$ cat src/rtl/des_pkg.sv
// Shared DES definitions: FSM state, permutation/S-box/shift tables, permute helpers.
// Used by encrypt, decrypt and des_f.
package des_pkg;

  typedef enum logic [1:0] {ST_IDLE, ST_ROUND, ST_DONE} state_t;

  // Tables use DES numbering: entry j names the 1-based source bit for output bit j+1.
  localparam int unsigned IP_T [64] = '{
    58,50,42,34,26,18,10,2, 60,52,44,36,28,20,12,4,
    62,54,46,38,30,22,14,6, 64,56,48,40,32,24,16,8,
    57,49,41,33,25,17,9,1,  59,51,43,35,27,19,11,3,
    61,53,45,37,29,21,13,5, 63,55,47,39,31,23,15,7};

  localparam int unsigned FP_T [64] = '{
    40,8,48,16,56,24,64,32, 39,7,47,15,55,23,63,31,
    38,6,46,14,54,22,62,30, 37,5,45,13,53,21,61,29,
    36,4,44,12,52,20,60,28, 35,3,43,11,51,19,59,27,
    34,2,42,10,50,18,58,26, 33,1,41,9,49,17,57,25};

  localparam int unsigned E_T [48] = '{
    32,1,2,3,4,5,     4,5,6,7,8,9,     8,9,10,11,12,13,  12,13,14,15,16,17,
    16,17,18,19,20,21, 20,21,22,23,24,25, 24,25,26,27,28,29, 28,29,30,31,32,1};

  localparam int unsigned P_T [32] = '{
    16,7,20,21,29,12,28,17, 1,15,23,26,5,18,31,10,
    2,8,24,14,32,27,3,9,    19,13,30,6,22,11,4,25};

  localparam int unsigned PC1_T [56] = '{
    57,49,41,33,25,17,9,1,  58,50,42,34,26,18,10,2,
    59,51,43,35,27,19,11,3, 60,52,44,36,
    63,55,47,39,31,23,15,7, 62,54,46,38,30,22,14,6,
    61,53,45,37,29,21,13,5, 28,20,12,4};

  localparam int unsigned PC2_T [48] = '{
    14,17,11,24,1,5,  3,28,15,6,21,10,  23,19,12,4,26,8,  16,7,27,20,13,2,
    41,52,31,37,47,55, 30,40,51,45,33,48, 44,49,39,56,34,53, 46,42,50,36,29,32};

  localparam int unsigned SHIFTS [16] = '{1,1,2,2,2,2,2,2,1,2,2,2,2,2,2,1};

  // S-boxes flattened as row*16 + column.
  localparam int unsigned SBOX [8][64] = '{
    '{14,4,13,1,2,15,11,8,3,10,6,12,5,9,0,7,   0,15,7,4,14,2,13,1,10,6,12,11,9,5,3,8,
      4,1,14,8,13,6,2,11,15,12,9,7,3,10,5,0,   15,12,8,2,4,9,1,7,5,11,3,14,10,0,6,13},
    '{15,1,8,14,6,11,3,4,9,7,2,13,12,0,5,10,   3,13,4,7,15,2,8,14,12,0,1,10,6,9,11,5,
      0,14,7,11,10,4,13,1,5,8,12,6,9,3,2,15,   13,8,10,1,3,15,4,2,11,6,7,12,0,5,14,9},
    '{10,0,9,14,6,3,15,5,1,13,12,7,11,4,2,8,   13,7,0,9,3,4,6,10,2,8,5,14,12,11,15,1,
      13,6,4,9,8,15,3,0,11,1,2,12,5,10,14,7,   1,10,13,0,6,9,8,7,4,15,14,3,11,5,2,12},
    '{7,13,14,3,0,6,9,10,1,2,8,5,11,12,4,15,   13,8,11,5,6,15,0,3,4,7,2,12,1,10,14,9,
      10,6,9,0,12,11,7,13,15,1,3,14,5,2,8,4,   3,15,0,6,10,1,13,8,9,4,5,11,12,7,2,14},
    '{2,12,4,1,7,10,11,6,8,5,3,15,13,0,14,9,   14,11,2,12,4,7,13,1,5,0,15,10,3,9,8,6,
      4,2,1,11,10,13,7,8,15,9,12,5,6,3,0,14,   11,8,12,7,1,14,2,13,6,15,0,9,10,4,5,3},
    '{12,1,10,15,9,2,6,8,0,13,3,4,14,7,5,11,   10,15,4,2,7,12,9,5,6,1,13,14,0,11,3,8,
      9,14,15,5,2,8,12,3,7,0,4,10,1,13,11,6,   4,3,2,12,9,5,15,10,11,14,1,7,6,0,8,13},
    '{4,11,2,14,15,0,8,13,3,12,9,7,5,10,6,1,   13,0,11,7,4,9,1,10,14,3,5,12,2,15,8,6,
      1,4,11,13,12,3,7,14,10,15,6,8,0,5,9,2,   6,11,13,8,1,4,10,7,9,5,0,15,14,2,3,12},
    '{13,2,8,4,6,15,11,1,10,9,3,14,5,0,12,7,   1,15,13,8,10,3,7,4,12,5,6,11,0,14,9,2,
      7,11,4,1,9,12,14,2,0,6,10,13,15,3,5,8,   2,1,14,7,4,10,8,13,15,12,9,0,3,5,6,11}};

  // DES bit n of a W-bit vector lives at index W-n (bit 1 is the MSB).
  function automatic logic [63:0] ip_perm(input logic [63:0] x);
    logic [63:0] y;
    for (int j = 0; j < 64; j++) y[6'(63 - j)] = x[6'(64 - IP_T[j])];
    return y;
  endfunction

  function automatic logic [63:0] fp_perm(input logic [63:0] x);
    logic [63:0] y;
    for (int j = 0; j < 64; j++) y[6'(63 - j)] = x[6'(64 - FP_T[j])];
    return y;
  endfunction

  function automatic logic [47:0] e_expand(input logic [31:0] x);
    logic [47:0] y;
    for (int j = 0; j < 48; j++) y[6'(47 - j)] = x[5'(32 - E_T[j])];
    return y;
  endfunction

  function automatic logic [31:0] p_perm(input logic [31:0] x);
    logic [31:0] y;
    for (int j = 0; j < 32; j++) y[5'(31 - j)] = x[5'(32 - P_T[j])];
    return y;
  endfunction

  function automatic logic [55:0] pc1_perm(input logic [63:0] x);
    logic [55:0] y;
    for (int j = 0; j < 56; j++) y[6'(55 - j)] = x[6'(64 - PC1_T[j])];
    return y;
  endfunction

  function automatic logic [47:0] pc2_perm(input logic [55:0] x);
    logic [47:0] y;
    for (int j = 0; j < 48; j++) y[6'(47 - j)] = x[6'(56 - PC2_T[j])];
    return y;
  endfunction

endpackage

$ cat src/rtl/des_f.sv
// DES round function f(R,K): expand, key-mix, S-box substitution, P permutation.
module des_f
  import des_pkg::*;
(
  input  logic [31:0] r,
  input  logic [47:0] k,
  output logic [31:0] f_c
);

  logic [47:0] mix;
  logic [31:0] sub;
  logic [5:0]  six;

  // Eight 6->4 lookups; row from outer bits, column from inner four.
  always_comb begin
    mix = e_expand(r) ^ k;
    sub = '0;
    six = '0;
    for (int i = 0; i < 8; i++) begin
      six = mix[6'(42 - 6 * i) +: 6];
      sub[5'(28 - 4 * i) +: 4] = 4'(SBOX[3'(i)][6'({six[5], six[0], six[4:1]})]);
    end
    f_c = p_perm(sub);
  end

endmodule

$ cat src/rtl/encrypt.sv
// Iterative DES encryption, one Feistel round per clock, done/ack handshake.
// Optional: DES_KEY_PARITY_CHECK_EN adds key_err and rejects keys with even-parity bytes.
module encrypt
  import des_pkg::*;
#(
  parameter int unsigned NUM_ROUNDS = 16
) (
  input  logic            clk,
  input  logic            reset,
  input  logic [7:0][7:0] message,
  input  logic [7:0][7:0] DESkey,
  output logic [7:0][7:0] encrypted,
  output logic            done,
  input  logic            enable,
  input  logic            ack
`ifdef DES_KEY_PARITY_CHECK_EN
  ,
  output logic            key_err
`endif
);

  localparam int unsigned CNT_W = $clog2(NUM_ROUNDS + 1);

  state_t           state;
  logic [CNT_W-1:0] round_cnt;
  logic [31:0]      l_q, r_q;
  logic [27:0]      c_q, d_q;
  logic [27:0]      c_rot, d_rot;
  logic [47:0]      k_rnd;
  logic [31:0]      f_c;
  logic [63:0]      ip_msg;
  logic [55:0]      pc1_key;

  // Key schedule rotation for the current round and input permutations.
  always_comb begin
    if (SHIFTS[4'(round_cnt)] == 2) begin
      c_rot = {c_q[25:0], c_q[27:26]};
      d_rot = {d_q[25:0], d_q[27:26]};
    end else begin
      c_rot = {c_q[26:0], c_q[27]};
      d_rot = {d_q[26:0], d_q[27]};
    end
    k_rnd   = pc2_perm({c_rot, d_rot});
    ip_msg  = ip_perm(message);
    pc1_key = pc1_perm(DESkey);
  end

  des_f u_f (
    .r   (r_q),
    .k   (k_rnd),
    .f_c (f_c)
  );

`ifdef DES_KEY_PARITY_CHECK_EN
  logic key_par_ok;

  // Every key byte must carry odd parity.
  always_comb begin
    key_par_ok = 1'b1;
    for (int i = 0; i < 8; i++) key_par_ok = key_par_ok & (^DESkey[i]);
  end
`endif

  // Control FSM and round datapath; the extra ROUND cycle after the last round
  // applies the final swap and FP into the output register.
  always_ff @(posedge clk) begin
    if (reset) begin
      state     <= ST_IDLE;
      round_cnt <= '0;
      l_q       <= '0;
      r_q       <= '0;
      c_q       <= '0;
      d_q       <= '0;
      encrypted <= '0;
      done      <= 1'b0;
`ifdef DES_KEY_PARITY_CHECK_EN
      key_err   <= 1'b0;
`endif
    end else begin
      case (state)
        ST_IDLE: begin
          if (enable) begin
`ifdef DES_KEY_PARITY_CHECK_EN
            if (!key_par_ok) begin
              encrypted <= '0;
              done      <= 1'b1;
              key_err   <= 1'b1;
              state     <= ST_DONE;
            end else
`endif
            begin
              l_q       <= ip_msg[63:32];
              r_q       <= ip_msg[31:0];
              c_q       <= pc1_key[55:28];
              d_q       <= pc1_key[27:0];
              round_cnt <= '0;
              state     <= ST_ROUND;
            end
          end
        end
        ST_ROUND: begin
          if (round_cnt == CNT_W'(NUM_ROUNDS)) begin
            encrypted <= fp_perm({r_q, l_q});
            done      <= 1'b1;
            state     <= ST_DONE;
          end else begin
            c_q       <= c_rot;
            d_q       <= d_rot;
            l_q       <= r_q;
            r_q       <= l_q ^ f_c;
            round_cnt <= round_cnt + CNT_W'(1);
          end
        end
        ST_DONE: begin
          if (ack) begin
            done  <= 1'b0;
`ifdef DES_KEY_PARITY_CHECK_EN
            key_err <= 1'b0;
`endif
            state <= ST_IDLE;
          end
        end
        default: state <= ST_IDLE;
      endcase
    end
  end

endmodule

$ cat config.mk
export PLATFORM = ihp-sg13g2
export DESIGN_NAME = encrypt
export DESIGN_NICKNAME = d
export VERILOG_FILES = /design/src/rtl/des_pkg.sv /design/src/rtl/des_f.sv /design/src/rtl/encrypt.sv
export SDC_FILE = /design/constraint.sdc
export NUM_CORES = 1
export LEC_CHECK = 0
export BUFFER_PORTS_ARGS = -buffer_cell sg13g2_buf_4
export CAP_MARGIN = 5
export CORE_MARGIN = 25
export CORE_UTILIZATION = 50
export DETAILED_ROUTE_END_ITERATION = 6
export GPL_TIMING_DRIVEN = 0
export PLACE_DENSITY = 0.82
export SYNTH_ARGS = -nofsm -noshare
export SYNTH_HDL_FRONTEND = slang
export SYNTH_HIERARCHICAL = 1
export SYNTH_SLANG_ARGS = --single-unit
$ cat constraint.sdc
create_clock -name clk -period 1.05 [get_ports clk]
set_clock_uncertainty 0.05 [all_clocks]
set_input_delay 0.105 -clock clk [delete_from_list [all_inputs] [get_ports clk]]
set_output_delay 0.105 -clock clk [all_outputs]
set_load 0.02 [all_outputs]
==> impl_metrics.py, run 1 <==
metrics = {
    "critical_path": {
        "critPathRequiredTime_ns": 1.20,
        "critPathLaunchType": "register",
        "path_class": "reg2reg",
        "arrival_ns": 1.35,
        "crit_fanout": 8,
        "cp_slowest_cell": "dfrbpq_2",
        "crit_path_cell_trace": "buf_1, buf_8, o21ai_1, nor2_2, buf_8, buf_16, buf_8, nand2_1, a21oi_1",
        "end_kind": "register",
        "max_stage_delay_ns": 0.21,
        "crit_top_cell": "buf_8",
    },
    "die": {
        "die_w_microns": 171.1,
        "fp.dieH_microns": 171.1,
        "die_area_sq_um": 29280,
        "nWellTaps": 0,
        "core_sq_um": 14120,
        "row_count": 31,
        "start_util_pct": 51.96,
        "ios": 197,
    },
    "final_layout": {
        "num_antenna_cells": 0,
        "mostFrequentLayoutCells": "nand2_2 (102), buf_1 (77), tiehi (72), dfrbpq_1 (67), buf_4 (56)",
        "drive_gt1_share_pct": 41.95,
        "nFillCells": 500,
        "layoutNonFillerInstCount": 708,
        "syn_to_final_growth_pct": 52.51,
        "fin_nets": 834,
        "layout_commonest_cell": "nand2_2",
    },
    "cts": {
        "clk_pin_slew_ns": 0.03,
        "cts_tree": "done",
        "cts_buffers": 17,
        "clk_latency_ns": 0.34,
        "cts_root_buf": "buf_4",
        "htreeDepth": 4,
        "clock-sinks": 72,
        "clockBufferDepth": 2,
    },
    "job": {
        "maxCapViolCount": 0,
    },
    "placement": {
        "io_buffers": 51,
        "place_congestion": 0.5412,
        "dp.cells": 648,
        "pre_cts_slack_ns": -0.4360,
        "hpwl_microns": 11710,
    },
    "timing": {
        "drv_fanout": 1,
        "finalCritPeriodShare_pct": 113.9,
        "setup_viol_count_final": 70,
        "rsz0062_at_grt": "yes",
        "fmax_mhz": 836.1,
        "worst_pin_slew_ns": 0.2984,
        "hold_violations": 0,
        "fin_ws_ns": -0.1460,
        "max_slew_margin_pct": 88.10,
        "fin_crit_ns": 1.196,
        "finalSetupTns_ns": -7.718,
        "maxSlewViolCount": 0,
    },
    "synth": {
        "syn_inst": 469,
        "yosys_warnings": 5,
        "syn_area_per_cell_sq_um": 15.64,
        "mappedNetlistArea_sq_um": 7336,
    },
    "grt": {
        "antenna_found_initial": 0,
        "gr-total-overflow": 0,
        "grt_max_degree": 17,
        "grt_pass1_vias": 3740,
        "track_usage_pct": 8.026,
        "grt_pass1_wl_microns": 26090,
    },
    "route": {
        "drtIter0Drc": 312,
        "first_pass_iters": 4,
        "drt-total-wl_microns": 19210,
        "drt-wirelength-per-cell_microns": 27.13,
        "via_per_inst": 5.282,
        "dr_total_vias": 3740,
        "drc_errors": 0,
        "ant_nets": 0,
    },
    "power": {
        "power.density_nw_per_um2": 589.3,
        "p_leak_nw": 305.9,
        "vdd_ir_drop_max_uv": 11760,
    },
    "run_status": {
        "status": "finished, violations left",
        "violations": "fanout limit, setup timing",
    },
    "hold_path": {
        "hold_class": "in2reg",
    },
}
[where the power goes]
group / internal (mW) / switching (mW)
sequential: 3.81 / 0.0706
clock: 1.17 / 0.794
combinational: 0.350 / 0.393
[layer usage]
| metal | GRT usage, % | routed length, microns | up-vias |
|---|---|---|---|
| Metal1 | - | - | 1847 |
| Metal5 | 0 | 3 | - |
| Metal3 | 12.11 | 7969 | 166 |
| Metal4 | 0.1398 | 1357 | 2 |
| Metal2 | 20.85 | 9878 | 1725 |
[layout make-up]
type	instances	area, sq um	share of cell area (%)
Clock inverter	8	43.55	0.3892
Buffer	101	1506	13.46
Sequential cell	72	3536	31.61
Tie cell	120	870.9	7.785
Inverter	7	39.92	0.3568
Clock buffer	17	391.9	3.503
Timing Repair Buffer	102	1722	15.39
Multi-Input combinational cell	281	3077	27.51
[state kept, by name, summed over array words and instances (netlist names)]
name and count:
round_cnt 5, r_q 16, done 1, l_q 16, state 2, encrypted 32
[critical path, delay by kind of cell, from the launching register on]
family	cells	cell delay [ns]
AOI/OAI and AO/OA	2	0.20
DFF	1	0.21
and+or+nand+nor	2	0.16
buffers and inverters	5	0.43
[what timing repair did]
action / in CTS / in global routing
gates resized for setup: 93 / 76
setup endpoints to repair: 69 / 71
pin swaps: 25 / 48
hold buffers: 16 / 0
hold endpoints to repair: 17 / 0
setup buffers: 19 / 7
[worst paths after layout]
path	start	to	slack (ns)	cells after the start
min reg2reg	encrypted[31]$_SDFFE_PP0P_	encrypted[31]$_SDFFE_PP0P_	0.25	2
max	state[0]$_SDFFE_PP0P_	r_q[4]$_SDFFE_PP0P_	-0.15	9
max reg2reg	state[0]$_SDFFE_PP0P_	r_q[4]$_SDFFE_PP0P_	-0.15	9
min	message[7]	r_q[31]$_SDFFE_PP0P_	0.07	5
[metrics by stage]
step                utilization [%]  power [mW]  hold WS (ns)  cell area (sq um)
floorplan                         -       4.270        0.2102               8390
global placement              64.67       4.375        0.2354               9130
detailed placement            65.24       4.395        0.2381               9210
CTS                           75.92       6.449       0.01000              10720
global route                  79.24       6.786       0.05013              11190
finish                        79.24       6.593       0.06806              11190
Power figures use the tool's default switching activity.
==> run 2: changes to the inputs <==
--- a/config.mk
+++ b/config.mk
@@ -12,6 +12,8 @@
 export DETAILED_ROUTE_END_ITERATION = 6
 export GPL_TIMING_DRIVEN = 0
 export PLACE_DENSITY = 0.82
+export RECOVER_POWER = 100
+export REMOVE_ABC_BUFFERS = 1
 export SYNTH_ARGS = -nofsm -noshare
 export SYNTH_HDL_FRONTEND = slang
 export SYNTH_HIERARCHICAL = 1
==> impl_metrics.py, run 2 (synthesis gave the netlist of run 1 again) <==
metrics = {
    "grt": {
        "grt_pass1_vias": 3338,
        "grt_max_degree": 17,
        "track_usage_pct": 7.301,
        "gr-total-overflow": 0,
        "antenna_found_initial": 0,
        "grt_pass1_wl_microns": 23550,
    },
    "critical_path": {
        "path_class": "reg2reg",
        "crit_fanout": 8,
        "critPathRequiredTime_ns": 1.21,
        "critPathLaunchType": "register",
        "end_kind": "register",
        "arrival_ns": 1.31,
    },
    "cts": {
        "cts_buffers": 17,
        "clk_latency_ns": 0.34,
        "htreeDepth": 4,
        "clk_pin_slew_ns": 0.04,
        "cts_tree": "done",
        "clockBufferDepth": 2,
        "clock-sinks": 72,
        "cts_root_buf": "buf_4",
    },
    "final_layout": {
        "nFillCells": 623,
        "fin_area_sq_um": 10160,
        "syn_to_final_growth_pct": 38.49,
        "post-route-util_pct": 71.96,
        "mostFrequentLayoutCells": "nand2_2 (89), buf_1 (77), tiehi (72), dfrbpq_1 (66), nand2_1 (57)",
        "largest_register_ffs": 32,
        "layoutNonFillerInstCount": 659,
        "num_antenna_cells": 0,
        "top_register": "encrypted",
        "layout_commonest_cell": "nand2_2",
        "fin_nets": 785,
        "reg_top3": "encrypted x32, l_q x16, r_q x16",
        "drive_gt1_share_pct": 35.81,
    },
    "die": {
        "fp.dieH_microns": 171.1,
        "row_count": 31,
        "ios": 197,
        "core_sq_um": 14120,
        "nWellTaps": 0,
        "die_w_microns": 171.1,
        "start_util_pct": 51.96,
        "die_area_sq_um": 29280,
    },
    "route": {
        "drc_errors": 0,
        "wl_metal2_microns": 9541,
        "first_pass_iters": 4,
        "dr_total_vias": 3302,
        "via_per_inst": 5.011,
        "drt-wirelength-per-cell_microns": 24.46,
        "dr_wl_metal3_microns": 6097,
        "drtIter0Drc": 185,
        "drt-total-wl_microns": 16120,
        "wl_metal4_microns": 480,
        "ant_nets": 0,
    },
    "timing": {
        "rsz0062_at_grt": "yes",
        "maxSlewViolCount": 0,
        "fin_ws_ns": -0.1071,
        "fin_crit_ns": 1.157,
        "worst_pin_slew_ns": 0.2330,
        "fmax_mhz": 864.2,
        "setup_viol_count_final": 67,
        "finalCritPeriodShare_pct": 110.2,
        "drv_fanout": 1,
        "hold_violations": 0,
        "max_slew_margin_pct": 90.71,
    },
    "placement": {
        "hpwl_microns": 11050,
        "dp.cells": 571,
        "place_congestion": 0.4997,
        "placed_cell_area_sq_um": 8087,
        "pre_cts_slack_ns": -0.6144,
        "io_buffers": 52,
    },
    "power": {
        "power.density_nw_per_um2": 635.4,
        "vdd_ir_drop_max_uv": 13660,
        "p_leak_nw": 333.7,
    },
    "job": {
        "maxCapViolCount": 0,
    },
    "run_status": {
        "status": "finished, violations left",
        "violations": "fanout limit, setup timing",
    },
    "hold_path": {
        "hold_class": "in2reg",
    },
}
[run 2: cell count changes in the layout (fill, tap and decap cells not counted), moves of 7 or more]
cell,change
nand2_1,+13
buf_2,-7
nand2_2,-13
buf_4,-34
buf_16,-11
[run 2: final timing paths]
check | start | end | slack (ns) | cells past startpoint
max | state[0]$_SDFFE_PP0P_ | encrypted[8]$_SDFFE_PP0P_ | -0.11 | 8
min | enable | round_cnt[3]$_SDFFE_PP0P_ | 0.16 | 5
max reg2reg | state[0]$_SDFFE_PP0P_ | encrypted[8]$_SDFFE_PP0P_ | -0.11 | 8
min reg2reg | encrypted[26]$_SDFFE_PP0P_ | encrypted[26]$_SDFFE_PP0P_ | 0.24 | 2
[run 2: metal layers]
metal	vias up	global-route usage [%]	part of all wire, %
Metal1	1747	-	-
Metal2	1485	20.51	59
Metal3	70	9.803	38
Metal4	0	0.1553	3.0
Metal5	-	0	0
[run 2: area by class of cell]
type                            instances  area, sq um  share of cell area, %
Clock buffer                           17        391.9                  3.858
Clock inverter                          8        43.55                 0.4286
Inverter                                7        39.92                 0.3929
Multi-Input combinational cell        281         3039                  29.92
Sequential cell                        72         3538                  34.83
Tie cell                              120        870.9                  8.573
Timing Repair Buffer                  154         2235                  22.00
[run 2: per-stage QoR]
step | hold slack (ns) | total power [mW] | TNS (ns)
3_3_place_gp | 0.2348 | 4.213 | -41.57
5_1_grt | 0.1687 | 6.670 | -7.053
2_1_floorplan | 0.1049 | 4.107 | -16.11
4_1_cts | 0.08843 | 6.314 | -1.009
3_5_place_dp | 0.2452 | 4.262 | -28.87
6_report | 0.1647 | 6.455 | -3.745
[run 2: power breakdown]
part,switching [mW],internal (mW)
clock,0.771,1.17
sequential,0.0613,3.81
combinational,0.336,0.302
[run 2: worst max-delay path, cell delays in order (launching register included)]
cell and delay [ns]:
dfrbpq_2 0.20, nor2b_2 0.13, nand3_1 0.15, nor2_2 0.08, buf_2 0.11, buf_8 0.09, buf_1 0.08, nand2_2 0.07
a21oi_2 0.07
[run 2: repair_timing]
action | in CTS | in global routing
setup buffers | 32 | 21
hold buffers | 17 | 0
endpoints found under the setup margin | 70 | 69
hold endpoints to repair | 18 | 0
resized for setup | 93 | 117
pin swaps | 10 | 45
==> run 3: changes to the inputs <==
--- a/config.mk
+++ b/config.mk
@@ -14,6 +14,7 @@
 export PLACE_DENSITY = 0.82
 export RECOVER_POWER = 100
 export REMOVE_ABC_BUFFERS = 1
+export SETUP_SLACK_MARGIN = 0.02
 export SYNTH_ARGS = -nofsm -noshare
 export SYNTH_HDL_FRONTEND = slang
 export SYNTH_HIERARCHICAL = 1
==> impl_metrics.py, run 3 (synthesis gave the netlist of run 1 again) <==
metrics = {
    "critical_path": {
        "end_kind": "register",
        "max_stage_delay_ns": 0.20,
        "crit_fanout": 8,
        "critPathLaunchType": "register",
        "arrival_ns": 1.32,
        "crit_path_cell_trace": "nor2b_2, nand3_1, buf_1, nand2_2, buf_8, buf_16, o21ai_1, a21oi_1",
        "critPathRequiredTime_ns": 1.20,
        "cp_slowest_cell": "dfrbpq_2",
        "path_class": "reg2reg",
    },
    "route": {
        "ant_nets": 0,
        "via_per_inst": 5.062,
        "drtIter0Drc": 207,
        "dr_total_vias": 3290,
        "first_pass_iters": 4,
        "dr_wl_metal3_microns": 6001,
        "wl_metal2_microns": 9143,
        "drt-total-wl_microns": 15730,
        "drt-wirelength-per-cell_microns": 24.19,
        "drc_errors": 0,
        "wl_metal4_microns": 580,
    },
    "cts": {
        "clk_latency_ns": 0.33,
        "cts_buffers": 17,
        "clock-sinks": 72,
        "cts_tree": "done",
        "clk_pin_slew_ns": 0.04,
        "cts_root_buf": "buf_4",
        "clockBufferDepth": 2,
        "htreeDepth": 4,
    },
    "final_layout": {
        "top_register": "encrypted",
        "largest_register_ffs": 32,
        "syn_to_final_growth_pct": 32.95,
        "fin_nets": 776,
        "mostFrequentLayoutCells": "nand2_1 (85), buf_1 (74), tiehi (72), dfrbpq_1 (66), nand2_2 (61)",
        "layoutNonFillerInstCount": 650,
        "num_antenna_cells": 0,
        "drive_gt1_share_pct": 30.31,
        "layout_commonest_cell": "nand2_1",
        "fin_area_sq_um": 9752,
        "reg_top3": "encrypted x32, l_q x16, r_q x16",
        "post-route-util_pct": 69.08,
    },
    "run_status": {
        "status": "finished, violations left",
        "violations": "fanout limit, setup timing",
    },
    "timing": {
        "finalCritPeriodShare_pct": 111.5,
        "worst_pin_slew_ns": 0.2320,
        "drv_fanout": 1,
        "max_slew_margin_pct": 90.75,
        "rsz0062_at_grt": "yes",
        "fin_crit_ns": 1.171,
        "maxSlewViolCount": 0,
        "fmax_mhz": 854.0,
        "fin_ws_ns": -0.1210,
        "setup_viol_count_final": 67,
        "hold_violations": 0,
    },
    "die": {
        "start_util_pct": 51.96,
        "core_sq_um": 14120,
        "die_w_microns": 171.1,
        "ios": 197,
        "row_count": 31,
        "fp.dieH_microns": 171.1,
        "nWellTaps": 0,
        "die_area_sq_um": 29280,
    },
    "grt": {
        "grt_pass1_vias": 3340,
        "antenna_found_initial": 0,
        "gr-total-overflow": 0,
        "grt_max_degree": 17,
        "grt_pass1_wl_microns": 23700,
        "track_usage_pct": 7.359,
    },
    "placement": {
        "placed_cell_area_sq_um": 8087,
        "io_buffers": 52,
        "pre_cts_slack_ns": -0.6144,
        "place_congestion": 0.4997,
        "hpwl_microns": 11050,
        "dp.cells": 571,
    },
    "job": {
        "maxCapViolCount": 0,
    },
    "power": {
        "p_leak_nw": 345.4,
        "power.density_nw_per_um2": 653.3,
        "vdd_ir_drop_max_uv": 13610,
    },
    "hold_path": {
        "hold_class": "in2reg",
    },
}
==> run 3: path summary, 6_finish.rpt <==
kind	startpoint	cells past startpoint	slack (ns)	end
hold reg to reg	encrypted[26]$_SDFFE_PP0P_	2	0.24	encrypted[26]$_SDFFE_PP0P_
setup reg to reg	state[0]$_SDFFE_PP0P_	8	-0.12	round_cnt[1]$_SDFFE_PP0P_
hold / removal	enable	5	0.13	round_cnt[3]$_SDFFE_PP0P_
setup / recovery	state[0]$_SDFFE_PP0P_	8	-0.12	round_cnt[1]$_SDFFE_PP0P_
==> run 3: timing repair <==
item | 4_1_cts | 5_1_grt
pin swaps | 11 | 33
setup endpoints to repair | 70 | 70
hold endpoints to repair | 18 | 0
gates resized for setup | 100 | 58
cloned | 0 | 0
hold buffers | 17 | 0
setup buffers | 32 | 10
==> run 3: metrics by stage <==
| stage | hold slack, ns | TNS (ns) | power (mW) |
|---|---|---|---|
| finish | 0.1328 | -4.647 | 6.371 |
| global route | 0.1232 | -7.234 | 6.590 |
| CTS | 0.08843 | -1.014 | 6.322 |
| detailed placement | 0.2452 | -28.87 | 4.262 |
| global placement | 0.2348 | -41.57 | 4.213 |
| floorplan | 0.1049 | -16.11 | 4.107 |
==> run 3: layout make-up <==
type,count,area [sq um]
Clock inverter,8,43.55
Clock buffer,17,391.9
Fill cell,673,4365
Inverter,7,39.92
Multi-Input combinational cell,281,2910
Tie cell,120,870.9
Sequential cell,72,3538
Timing Repair Buffer,145,1958
==> run 3: power by group <==
part	switching, mW	internal [mW]
clock	0.759	1.17
sequential	0.0558	3.81
combinational	0.316	0.256
total	1.13	5.24
==> run 3: layer usage <==
layer	GRT usage (%)	share of wire, %	vias up
Metal1	-	-	1724
Metal5	0	0	-
Metal4	0.2640	3.7	0
Metal3	9.779	38	105
Metal2	20.70	58	1461
==> run 3: critical path: cells and delay by family (launching register included) <==
kind | cells | cell delay [ns]
compound gates | 2 | 0.15
buf+inv | 3 | 0.29
flops | 1 | 0.20
simple gates | 3 | 0.33
